### src/rtl/obstacle_scroller.sv
// ---------------------------------------------------------------------------
// obstacle_scroller
//
// Frame-synchronous motion and collision controller for the VGA game.
// It drives LANES independently scrolling obstacle lanes. Each lane has a
// wrap-around x offset that advances once per frame. The block also runs an
// IDLE / RUN / HIT play state machine and keeps a saturating pass score,
// which counts how many times lane 0 has wrapped.
//
// Optional feature macro: OBSTACLE_SCROLLER_SPEEDUP_EN
//   When defined, the per-frame step is speed + score[7:3], clamped to the
//   largest value that fits in SPEED_W bits, so the game speeds up by
//   1 px/frame for every 8 points scored. When undefined, the step is speed
//   unchanged.
//
// Ports:
//   clk          pixel clock
//   rst          asynchronous active-high reset
//   frame_tick   one-cycle pulse at the start of vertical blank
//   start        level; begins play from IDLE or restarts play from HIT
//   speed        pixels advanced per frame
//   player_px    player draw flag for the current pixel
//   obstacle_px  per-lane obstacle draw flag for the current pixel
//   x_offset     packed lane offsets; lane i occupies [i*XW +: XW]
//   state        0 = IDLE, 1 = RUN, 2 = HIT
//   hit          one-cycle pulse on entry to HIT
//   score        lane-0 wrap count, saturating at 255
// ---------------------------------------------------------------------------
module obstacle_scroller #(
  parameter int LANES        = 2,
  parameter int XW           = 10,
  parameter int SCREEN_W     = 640,
  parameter int SPEED_W      = 4,
  parameter int LANE_STAGGER = 320
) (
  input  logic                  clk,
  input  logic                  rst,
  input  logic                  frame_tick,
  input  logic                  start,
  input  logic [SPEED_W-1:0]    speed,
  input  logic                  player_px,
  input  logic [LANES-1:0]      obstacle_px,
  output logic [LANES*XW-1:0]   x_offset,
  output logic [1:0]            state,
  output logic                  hit,
  output logic [7:0]            score
);

  typedef enum logic [1:0] {
    ST_IDLE = 2'd0,
    ST_RUN  = 2'd1,
    ST_HIT  = 2'd2
  } state_t;

  localparam logic [XW:0] SCREEN_V = (XW+1)'(SCREEN_W);

  state_t             state_q, state_d;
  logic [XW-1:0]      off_q [LANES];
  logic [XW-1:0]      off_d [LANES];
  logic [XW:0]        sum   [LANES];
  logic [XW:0]        diff  [LANES];
  logic [XW-1:0]      adv   [LANES];
  logic [LANES-1:0]   wrap;
  logic [7:0]         score_q, score_d;
  logic               hit_q, hit_d;
  logic               collision;
  logic [SPEED_W-1:0] eff_speed;

  // Starting position of a lane. The lanes are staggered so that they do not
  // all arrive on screen at the same moment.
  function automatic logic [XW-1:0] reset_offset(input int lane);
    return XW'((lane * LANE_STAGGER) % SCREEN_W);
  endfunction

  // A collision is only counted while the game is running. This keeps a
  // stray overlap in IDLE or HIT from retriggering the hit pulse.
  assign collision = (state_q == ST_RUN) && player_px && (|obstacle_px);

`ifdef OBSTACLE_SCROLLER_SPEEDUP_EN
  // Add the score bonus in a wide adder so the sum cannot overflow, then
  // clamp the result to the largest step the speed field can express.
  localparam int BOOST_W = SPEED_W + 6;
  localparam logic [BOOST_W-1:0] SPEED_MAX = BOOST_W'((1 << SPEED_W) - 1);
  logic [BOOST_W-1:0] boosted;

  always_comb begin
    boosted   = BOOST_W'(speed) + BOOST_W'(score_q[7:3]);
    eff_speed = (boosted > SPEED_MAX) ? {SPEED_W{1'b1}} : boosted[SPEED_W-1:0];
  end
`else
  assign eff_speed = speed;
`endif

  // Work out each lane's next position modulo the screen width. The step is
  // always smaller than the screen, so one conditional subtract is enough to
  // wrap. wrap[0] also drives the score.
  always_comb begin
    for (int i = 0; i < LANES; i++) begin
      sum[i]  = {1'b0, off_q[i]} + {{(XW+1-SPEED_W){1'b0}}, eff_speed};
      wrap[i] = (sum[i] >= SCREEN_V);
      diff[i] = sum[i] - SCREEN_V;
      adv[i]  = wrap[i] ? diff[i][XW-1:0] : sum[i][XW-1:0];
    end
  end

  // State register.
  always_ff @(posedge clk or posedge rst) begin
    if (rst) state_q <= ST_IDLE;
    else     state_q <= state_d;
  end

  // Next-state logic. The default branch catches the unused encoding and
  // returns the machine to IDLE.
  always_comb begin
    state_d = ST_IDLE;
    case (state_q)
      ST_IDLE: state_d = start     ? ST_RUN : ST_IDLE;
      ST_RUN:  state_d = collision ? ST_HIT : ST_RUN;
      ST_HIT:  state_d = start     ? ST_RUN : ST_HIT;
      default: state_d = ST_IDLE;
    endcase
  end

  // Output/datapath logic. IDLE keeps the lanes parked at their starting
  // positions, so leaving IDLE needs no explicit reload. In RUN a collision
  // has priority over frame_tick: the offsets freeze at the exact frame
  // where the player was hit. Restarting from HIT reloads the starting
  // positions and clears the score.
  always_comb begin
    off_d   = off_q;
    score_d = score_q;
    hit_d   = 1'b0;
    case (state_q)
      ST_IDLE: begin
        for (int i = 0; i < LANES; i++) off_d[i] = reset_offset(i);
        score_d = 8'd0;
      end
      ST_RUN: begin
        if (collision) begin
          hit_d = 1'b1;
        end else if (frame_tick) begin
          for (int i = 0; i < LANES; i++) off_d[i] = adv[i];
          if (wrap[0] && (score_q != 8'hFF)) score_d = score_q + 8'd1;
        end
      end
      ST_HIT: begin
        if (start) begin
          for (int i = 0; i < LANES; i++) off_d[i] = reset_offset(i);
          score_d = 8'd0;
        end
      end
      default: begin
        for (int i = 0; i < LANES; i++) off_d[i] = reset_offset(i);
        score_d = 8'd0;
      end
    endcase
  end

  // Datapath registers. Every output comes from a register.
  always_ff @(posedge clk or posedge rst) begin
    if (rst) begin
      for (int i = 0; i < LANES; i++) off_q[i] <= reset_offset(i);
      score_q <= 8'd0;
      hit_q   <= 1'b0;
    end else begin
      for (int i = 0; i < LANES; i++) off_q[i] <= off_d[i];
      score_q <= score_d;
      hit_q   <= hit_d;
    end
  end

  // Pack the lane offsets into the flat bus that the renderers expect.
  always_comb begin
    x_offset = '0;
    for (int i = 0; i < LANES; i++) x_offset[i*XW +: XW] = off_q[i];
  end

  assign state = state_q;
  assign hit   = hit_q;
  assign score = score_q;

endmodule

### config.mk
export PLATFORM = asap7
export DESIGN_NAME = obstacle_scroller
export DESIGN_NICKNAME = d
export VERILOG_FILES = /design/src/rtl/obstacle_scroller.sv
export SDC_FILE = /design/constraint.sdc
export NUM_CORES = 1
export LEC_CHECK = 0
export BUFFER_PORTS_ARGS = -buffer_cell BUFx2_ASAP7_75t_R
export CORE_MARGIN = 1.2
export CORE_UTILIZATION = 30
export CORNER = WC
export DETAILED_ROUTE_END_ITERATION = 16
export PLACE_DENSITY = 0.48
export SLEW_MARGIN = 15
export SYNTH_ARGS = -nofsm -noshare
export SYNTH_HDL_FRONTEND = slang
export SYNTH_SLANG_ARGS = --single-unit
### constraint.sdc
# times in ps, capacitances in fF
create_clock -name clk -period 640 [get_ports clk]
set_input_delay 32 -clock clk [delete_from_list [all_inputs] [get_ports clk]]
set_output_delay 32 -clock clk [all_outputs]
set_load 3 [all_outputs]
==> out/qor.yml, run 1 <==
outcome:
  status: "complete, no violations"
clock_tree:
  root_buffer: "BUFx2"
  cts_tree: "built"
  h-tree-depth: 2
  clk_latency_ps: 76
  cts.path.max_buffers: 2
  cts_setup_buffers: 0
  clk_pin_slew_ps: 49
  cts-hold-fix-buffers: 3
  cts-resized-gates: 0
  cts_buffers: 5
  clkSinkCount: 31
critical_path:
  path_max_fanout: 8
  reg2reg_slack_ps: 82
  critPathLaunchType: "flop"
  rr_startpoint: "x_offset[0]"
  crit_arrival_ps: 609
  r2r-end: "score[3]"
  cp.required_ps: 690
  r2r_cells: 8
  cp-end-kind: "flop"
  critical_path_class: "flop to flop"
floorplan:
  core-area_um2: 101
  die_w_um: 12.6
  die_y_um: 12.6
  ioPinCount: 42
  start_util_pct: 30.8
  die_area_um2: 158
  std_cell_rows: 37
route:
  first_iter_violations: 23
  wl_per_cell_um: 1.67
  wl_um: 628
  vias_per_cell: 6.11
  ant_nets: 0
  drc: 0
  vias: 2303
  drtPass1Iterations: 2
placement:
  dp_slack_ps: 85.1
  hpwl_um: 483
  place_area_um2: 36.5
  port_buffers: 41
  routabilityCongestion: 0.537
yosys:
  synth_comb_area_leader: "simple AND/OR/NAND/NOR gates"
  synth_compound_area_share_pct: 21.1
  syn_area_um2: 31.0
  syn-instance-count: 232
  ys_seq_area_share_pct: 37.9
  yosys_most_used_dff: "DFFASRHQNx1"
  yosysTopAreaCell: "DFFASRHQNx1"
  synthTopCellsByArea: "DFFASRHQNx1 38%, AO21x1 4.8%, INVx1 4.8%, OR3x1 4.8%, AND2x2 3.9%"
  synth.distinct_cells: 39
  yosysTopAreaCellShare_pct: 37.9
  yosys.area_share.simple_pct: 25.4
  post-synth-top-count-cell: "INVx1"
  synth_common_cells: "34 x INVx1, 31 x DFFASRHQNx1, 17 x AO21x1, 17 x OR3x1, 14 x AND2x2"
  ys_ff_latch: 31
  syn_avg_cell_area_um2: 0.134
  synth_warnings: 1
  synth-xor-area-share_pct: 3.10
  synth_fa_ha_area_share_pct: 3.01
  async_reset_ff_share_pct: 100
layout:
  design_area_um2: 37.5
  nFillCells: 550
  drive_above_1_share_pct: 34.7
  area_growth_pct: 20.8
  fin_nets: 315
  diodes: 0
sta:
  maxSlewHeadroom_pct: 45.7
  setup_viol: 0
  fin_crit_sh_pct: 87.3
  hold_viol: 0
  timing.setup.tns_ps: 0
  grt_setup_unrepaired: "false"
  fin_skew_ps: 7.62
  worst_pin_slew_ps: 174
  timing.hold.ws_ps: 8.84
  finalWorstPathRequiredPeriod_ps: 558
  max_freq_mhz: 1790
  drv_slew: 0
  setup_ws_ps: 81.5
run:
  maxCapViolations: 0
pwr:
  ir_drop_mv: 1.04
  totalPowerFinal_mw: 0.148
  intPower_mw: 0.0832
  switchingPower_mw: 0.0643
  powerDensity_mw_per_mm2: 3950
  seq_power_share_pct: 31.0
  combPwrFrac_pct: 48.0
  power.leakage_nw: 397
  swShare_pct: 43.5
  clkPwrFrac_pct: 21.1
grt:
  grt_pass1_vias: 2149
  grtUsageTotal_pct: 4.95
  grt_max_degree: 22
  grt_use_m4_pct: 1.79
  grt_use_m3_pct: 9.55
  use_m2_pct: 11.2
  busiest_layer: "M2"
  grt_overflow: 0
  grt_pass1_wl_mm: 1.04
min_path:
  hp-class: "input port to asynchronous set/reset pin"
-- worst max-delay path by stage --
stage / start / endpoint / cells past startpoint
floorplan: x_offset[0] / score[2] / 11
global placement: x_offset[0] / score[3] / 8
detailed placement: x_offset[0] / score[3] / 8
CTS: x_offset[0] / score[3] / 8
global route: x_offset[0] / score[3] / 8
finish: x_offset[0] / score[3] / 8
-- power groups by stage --
stage          combinational, mW  sequential [mW]  clock [mW]
3_3_place_gp              0.0707           0.0469           0
3_5_place_dp              0.0710           0.0469           0
4_1_cts                   0.0719           0.0459      0.0323
5_1_grt                   0.0754           0.0465      0.0339
6_report                  0.0710           0.0459      0.0312
2_1_floorplan             0.0606           0.0454           0
-- final cells by class --
cell class | instances | area (um2) | share of cell area, %
clock inverter | 1 | 0.0875 | 0.233
sequential | 31 | 11.8 | 31.3
multi-input combinational | 149 | 16.3 | 43.6
clock buffer | 7 | 0.714 | 1.91
inverter | 38 | 1.74 | 4.63
tap | 74 | 2.16 | 5.76
tie | 31 | 1.36 | 3.62
timing repair buffer | 46 | 3.35 | 8.95
-- sequential cells by signal, summed over array words and instances, names as in the netlist --
name / count
x_offset: 20
score: 8
hit: 1
state: 2
-- per-stage QoR --
stage | cells | util [%]
2_1_floorplan | 262 | -
3_3_place_gp | 366 | 36.1
3_5_place_dp | 366 | 36.1
4_1_cts | 377 | 37.2
5_1_grt | 377 | 37.2
6_report | 377 | 37.2
-- cells by family after synthesis --
| kind of cell | Yosys count |
|---|---|
| other | 1 |
| AO/OA/AOI/OAI | 57 |
| buffers and inverters | 51 |
| flip-flops | 31 |
| AND/OR/NAND/NOR | 80 |
| XOR/XNOR | 6 |
| adder cells (fa/ha/maj) | 6 |
-- worst max-delay path: stages (launching register included) --
cell,delay (ps)
DFFASRHQNx1,95
INVx1,30
AND2x2,41
FAx1,79
OAI22x1,40
OA211x2,71
OA211x2,83
NAND3x1,45
AND3x2,47
-- placed cells by master (no fill, tap or decap), types with 6 or more instances in the layout --
master | Yosys | final
BUFx2 | 8 | 51
NOR2x1 | 6 | 6
AND3x1 | 13 | 13
AO21x1 | 17 | 17
DFFASRHQNx1 | 31 | 31
OR3x1 | 17 | 17
NAND2x1 | 11 | 11
AND2x2 | 14 | 14
INVx1 | 34 | 33
OA21x2 | 8 | 8
OAI21x1 | 9 | 9
XNOR2x2 | 6 | 6
TIEHIx1 | 1 | 31
-- per-layer routing --
| metal | wire length [um] | vias to the layer above |
|---|---|---|
| M1 | - | 889 |
| M3 | 296 | 87 |
| M2 | 266 | 1300 |
| M4 | 41 | 27 |
| M5 | 23 | 0 |
| M7 | 0 | - |
| M6 | 0 | 0 |
No activity file was read; power rests on OpenSTA's default activity.
==> inputs of run 2 (changes only) <==
--- a/config.mk
+++ b/config.mk
@@ -6,11 +6,13 @@
 export NUM_CORES = 1
 export LEC_CHECK = 0
 export BUFFER_PORTS_ARGS = -buffer_cell BUFx2_ASAP7_75t_R
+export CORE_ASPECT_RATIO = 1.2
 export CORE_MARGIN = 1.2
 export CORE_UTILIZATION = 30
 export CORNER = WC
 export DETAILED_ROUTE_END_ITERATION = 16
 export PLACE_DENSITY = 0.48
+export SETUP_SLACK_MARGIN = 40.0
 export SLEW_MARGIN = 15
 export SYNTH_ARGS = -nofsm -noshare
 export SYNTH_HDL_FRONTEND = slang
==> out/qor.yml, run 2 (same netlist as run 1, synthesis figures left out) <==
outcome:
  status: "complete, no violations"  # unchanged
clock_tree:
  cts-resized-gates: 0  # unchanged
  clk_latency_ps: 79  # was 76 ps
  root_buffer: "BUFx4"  # was BUFx2
  cts_setup_buffers: 0  # unchanged
  cts_buffers: 5  # unchanged
  h-tree-depth: 2  # unchanged
  cts_tree: "built"  # unchanged
  clk_pin_slew_ps: 29  # was 49 ps
  cts.path.max_buffers: 2  # unchanged
  clkSinkCount: 31  # unchanged
min_path:
  hp-class: "input port to asynchronous set/reset pin"  # unchanged
critical_path:
  cp.required_ps: 691  # was 690 ps
  crit_end: "score[3]"  # unchanged
  path_max_fanout: 8  # unchanged
  cp-startpoint: "x_offset[0]"  # unchanged
  critPathLaunchType: "flop"  # unchanged
  cpPeakStageDelay_ps: 90  # was 95 ps
  slowest_stage: "DFFASRHQNx1"  # unchanged
  crit_family: "compound AO/OA/AOI/OAI gates"  # unchanged
  r2r_cells: 8  # unchanged
  crit_path_frequent_cell: "OA211x2"  # unchanged
  critical_path_class: "flop to flop"  # unchanged
  critPathBufInv: 1  # unchanged
  reg2reg_slack_ps: 84  # was 82 ps
  crit_arrival_ps: 607  # was 609 ps
  rr_startpoint: "x_offset[0]"  # unchanged
  r2r-end: "score[3]"  # unchanged
  crit_chain: "INVx1, AND2x2, FAx1, OAI22x1, OA211x2, OA211x2, NAND3x1, AND3x2"  # unchanged
  cp.depth: 8  # unchanged
  cp-end-kind: "flop"  # unchanged
layout:
  final_common_cell: "BUFx2"  # unchanged
  layout_common_cells: "47 x BUFx2, 33 x INVx1, 31 x DFFASRHQNx1, 31 x TIEHIx1"  # was 51 x BUFx2, 33 x INVx1, 31 x DFFASRHQNx1, 31 x TIEHIx1
  largest_reg_flops: 20  # unchanged
  drive_above_1_share_pct: 34.7  # unchanged
  fin_nets: 315  # unchanged
  diodes: 0  # unchanged
  post_layout_nonfiller_instances: 383  # was 377
  area_growth_pct: 21.7  # was 20.8%
sta:
  hold_viol: 0  # unchanged
  maxSlewHeadroom_pct: 45.7  # about the same
  fin_crit_sh_pct: 86.9  # was 87.3%
  fin_skew_ps: 4.75  # was 7.62 ps
  max_freq_mhz: 1800  # was 1790 MHz
  finalWorstPathRequiredPeriod_ps: 556  # was 558 ps
  timing.hold.ws_ps: 10.2  # was 8.84 ps
  setup_viol: 0  # unchanged
  timing.setup.tns_ps: 0  # unchanged
  setup_ws_ps: 84.0  # was 81.5 ps
  worst_pin_slew_ps: 174  # about the same
  drv_slew: 0  # unchanged
  grt_setup_unrepaired: "false"  # unchanged
route:
  wl_m3_um: 330  # was 296 um
  ant_nets: 0  # unchanged
  drc: 0  # unchanged
  wl_per_cell_um: 1.70  # was 1.67 um
  first_iter_violations: 45  # was 23
  top_layer_used: "M5"  # unchanged
  m2_length_um: 255  # was 266 um
  vias: 2317  # was 2303
  wl_um: 653  # was 628 um
  drtPass1Iterations: 2  # unchanged
  vias_per_cell: 6.05  # was 6.11
  wl_m4_um: 42  # was 41 um
floorplan:
  start_util_pct: 31.1  # was 30.8%
  die_w_um: 11.7  # was 12.6 um
  die_y_um: 13.5  # was 12.6 um
  ioPinCount: 42  # unchanged
  die_area_um2: 158  # about the same
  std_cell_rows: 40  # was 37
  core-area_um2: 99.7  # was 101 um2
placement:
  dp.cells: 372  # was 366
  port_buffers: 41  # unchanged
  routabilityCongestion: 0.507  # was 0.537
  hpwl_um: 494  # was 483 um
  dp_slack_ps: 84.9  # was 85.1 ps
grt:
  grt_overflow: 0  # unchanged
  grt_max_degree: 20  # was 22
  grt_pass1_wl_mm: 1.07  # was 1.04 mm
  grtUsageTotal_pct: 5.29  # was 4.95%
  grt_pass1_vias: 2240  # was 2149
pwr:
  ir_drop_mv: 1.19  # was 1.04 mV
  totalPowerFinal_mw: 0.153  # was 0.148 mW
  intPower_mw: 0.0887  # was 0.0832 mW
  combPwrFrac_pct: 46.6  # was 48.0%
  clkPwrFrac_pct: 23.3  # was 21.1%
  powerDensity_mw_per_mm2: 4050  # was 3950 mW/mm2
  power.leakage_nw: 400  # was 397 nW
  switchingPower_mw: 0.0639  # was 0.0643 mW
  seq_power_share_pct: 30.1  # was 31.0%
  swShare_pct: 41.8  # was 43.5%
run:
  maxCapViolations: 0  # unchanged
-- run 2: per-stage QoR --
stage                     util [%]  area, um2
after global routing          37.9       37.8
after global placement        36.7       36.6
after floorplan                  -       32.4
after CTS                     37.9       37.8
final                         37.9       37.8
after detailed placement      36.7       36.6
-- run 2: worst min path at each step --
stage / start / to / cells past startpoint
floorplan: start / state[0] / 1
global placement: start / state[0] / 2
detailed placement: start / state[0] / 2
CTS: rst / x_offset[0] / 3
global route: rst / x_offset[0] / 3
finish: rst / x_offset[0] / 3
-- run 2: area by class of cell --
type,instances,area (um2)
fill,559,61.9
tap,80,2.33
clock buffer,8,0.933
sequential,31,11.8
tie,31,1.36
timing repair buffer,46,3.35
multi-input combinational,149,16.3
inverter,38,1.74
-- run 2: routing by layer --
metal / vias to the layer above / global-route usage, %
M2: 1312 / 11.0
M1: 889 / -
M4: 29 / 2.05
M6: 0 / 0
M5: 0 / 2.08
M7: - / 0
M3: 87 / 10.7
-- run 2: worst register-to-register path, delay by kind of cell (launching register included) --
kind | cells | stage delay (ps)
AO/OA/AOI/OAI | 3 | 198
AND/OR/NAND/NOR | 3 | 133
flip-flops | 1 | 90
adder cells (fa/ha/maj) | 1 | 77
buffers and inverters | 1 | 31
-- run 2: what timing repair did --
| action | 4_1_cts | 5_1_grt |
|---|---|---|
| hold endpoints to repair | 17 | 0 |
| hold buffers | 3 | 0 |
| endpoints found under the setup margin | 0 | 0 |
-- run 2: power groups by stage --
stage	clock, mW	sequential [mW]	combinational, mW
global placement	0	0.0469	0.0708
floorplan	0	0.0454	0.0606
finish	0.0357	0.0460	0.0714
CTS	0.0366	0.0460	0.0722
detailed placement	0	0.0468	0.0712
global route	0.0381	0.0466	0.0756
==> inputs of run 3 (changes only) <==
--- a/config.mk
+++ b/config.mk
@@ -11,6 +11,7 @@
 export CORE_UTILIZATION = 30
 export CORNER = WC
 export DETAILED_ROUTE_END_ITERATION = 16
+export MAX_ROUTING_LAYER = M5
 export PLACE_DENSITY = 0.48
 export SETUP_SLACK_MARGIN = 40.0
 export SLEW_MARGIN = 15
==> out/qor.yml, run 3 (same netlist as run 1, synthesis figures left out) <==
sta:
  timing.setup.tns_ps: 0  # unchanged
  grt_setup_unrepaired: "false"  # unchanged
  worst_pin_slew_ps: 222  # was 174 ps
  fin_skew_ps: 4.57  # was 4.75 ps
  fin_crit_sh_pct: 86.8  # was 86.9%
  finalWorstPathRequiredPeriod_ps: 556  # about the same
  hold_viol: 0  # unchanged
  drv_slew: 0  # unchanged
  setup_viol: 0  # unchanged
  maxSlewHeadroom_pct: 30.6  # was 45.7%
  max_freq_mhz: 1800  # about the same
critical_path:
  path_max_fanout: 8  # unchanged
  crit_chain: "INVx1, AND2x2, FAx1, OAI22x1, OA211x2, OA211x2, NAND3x1, AND3x2"  # unchanged
  crit_arrival_ps: 605  # was 607 ps
  crit_path_frequent_cell: "OA211x2"  # unchanged
  cpPeakStageDelay_ps: 90  # about the same
  critPathLaunchType: "flop"  # unchanged
  slowest_stage: "DFFASRHQNx1"  # unchanged
  cp.required_ps: 690  # was 691 ps
  critical_path_class: "flop to flop"  # unchanged
  crit_family: "compound AO/OA/AOI/OAI gates"  # unchanged
  critPathBufInv: 1  # unchanged
  cp-end-kind: "flop"  # unchanged
clock_tree:
  cts_setup_buffers: 0  # unchanged
  clkSinkCount: 31  # unchanged
  cts_tree: "built"  # unchanged
  h-tree-depth: 2  # unchanged
  cts_buffers: 5  # unchanged
  clk_pin_slew_ps: 30  # was 29 ps
  root_buffer: "BUFx4"  # unchanged
  clk_latency_ps: 79  # about the same
  cts-resized-gates: 0  # unchanged
  cts.path.max_buffers: 2  # unchanged
grt:
  grt_overflow: 0  # unchanged
  grt_pass1_vias: 2217  # was 2240
  grtUsageTotal_pct: 6.70  # was 5.29%
  grt_pass1_wl_mm: 1.04  # was 1.07 mm
  grt_max_degree: 32  # was 20
route:
  top_layer_used: "M5"  # unchanged
  m2_length_um: 258  # was 255 um
  first_iter_violations: 41  # was 45
  vias: 2227  # was 2317
  ant_nets: 0  # unchanged
  wl_um: 635  # was 653 um
  wl_per_cell_um: 1.67  # was 1.70 um
  wl_m3_um: 312  # was 330 um
  drtPass1Iterations: 4  # was 2
  wl_m4_um: 37  # was 42 um
  vias_per_cell: 5.85  # was 6.05
  drc: 0  # unchanged
run:
  maxCapViolations: 0  # unchanged
pwr:
  totalPowerFinal_mw: 0.152  # was 0.153 mW
  power.leakage_nw: 398  # was 400 nW
  powerDensity_mw_per_mm2: 4040  # was 4050 mW/mm2
  ir_drop_mv: 1.31  # was 1.19 mV
floorplan:
  std_cell_rows: 40  # unchanged
  ioPinCount: 42  # unchanged
  die_area_um2: 158  # unchanged
  core-area_um2: 99.7  # unchanged
  die_w_um: 11.7  # unchanged
  start_util_pct: 31.1  # unchanged
  die_y_um: 13.5  # unchanged
layout:
  drive_above_1_share_pct: 34.2  # was 34.7%
  nFillCells: 549  # was 559
  diodes: 0  # unchanged
  final_common_cell: "BUFx2"  # unchanged
  area_growth_pct: 21.3  # was 21.7%
  layout_common_cells: "45 x BUFx2, 33 x INVx1, 31 x DFFASRHQNx1, 31 x TIEHIx1"  # was 47 x BUFx2, 33 x INVx1, 31 x DFFASRHQNx1, 31 x TIEHIx1
  fin_nets: 313  # was 315
  largest_reg_flops: 20  # unchanged
outcome:
  status: "complete, no violations"  # unchanged
min_path:
  hp-class: "input port to asynchronous set/reset pin"  # unchanged
placement:
  hpwl_um: 481  # was 494 um
  port_buffers: 41  # unchanged
  routabilityCongestion: 0.555  # was 0.507
==> run 3: cell types whose count changed in the layout (fill, tap and decap cells not counted), sizes merged <==
cell  change
BUF       -2
==> run 3: timing repair <==
item | CTS | global route
setup endpoints to repair | 0 | 0
hold buffers | 2 | 0
hold endpoints to repair | 1 | 0
==> run 3: stage by stage <==
| stage | instance area [um2] | utilization [%] | hold slack (ps) | cells | setup slack [ps] |
|---|---|---|---|---|---|
| 2_1_floorplan | 32.4 | - | 43.4 | 262 | 70.9 |
| 3_3_place_gp | 36.6 | 36.7 | 71.0 | 371 | 93.0 |
| 3_5_place_dp | 36.6 | 36.7 | 71.4 | 371 | 84.1 |
| 4_1_cts | 37.6 | 37.7 | 8.82 | 381 | 79.9 |
| 5_1_grt | 37.6 | 37.7 | 10.5 | 381 | 60.3 |
| 6_report | 37.6 | 37.7 | 6.59 | 381 | 84.3 |
==> run 3: layout make-up <==
type | count | area, um2 | area share, %
Clock buffer | 8 | 0.933 | 2.48
Inverter | 38 | 1.74 | 4.61
Multi-Input combinational cell | 149 | 16.3 | 43.4
Sequential cell | 31 | 11.8 | 31.2
Tap cell | 80 | 2.33 | 6.20
Tie cell | 31 | 1.36 | 3.60
Timing Repair Buffer | 44 | 3.21 | 8.52
==> run 3: worst paths after layout <==
| kind | to | start | depth (start not counted) | slack (ps) |
|---|---|---|---|---|
| setup / recovery | score[3] | x_offset[0] | 8 | 84 |
| hold / removal | x_offset[0] | rst | 2 | 7 |
| setup reg to reg | score[3] | x_offset[0] | 8 | 84 |
| hold reg to reg | x_offset[1] | x_offset[1] | 1 | 83 |
| max in group asynchronous | x_offset[16] | rst | 2 | 531 |
| min in group clk | x_offset[13] | speed[3] | 4 | 21 |
==> run 3: worst register-to-register path, delay by kind of cell, from the launching register on <==
family,cells,stage delay (ps)
AND/OR/NAND/NOR,3,134
flip-flops,1,90
AO/OA/AOI/OAI,3,195
adder cells (fa/ha/maj),1,77
buffers and inverters,1,31
==> run 3: where the power goes <==
part	leakage (nW)	total, mW	switching (mW)	internal (mW)
Clock	15.8	0.0354	0.0150	0.0204
Sequential	61.1	0.0460	0.00713	0.0388
Combinational	321	0.0708	0.0411	0.0294
==> run 3: per-layer routing <==
metal | vias to the layer above | track usage (%)
M1 | 885 | -
M2 | 1218 | 11.1
M3 | 94 | 10.2
M4 | 30 | 1.75
M5 | 0 | 2.02
M6 | 0 | -
M7 | - | -
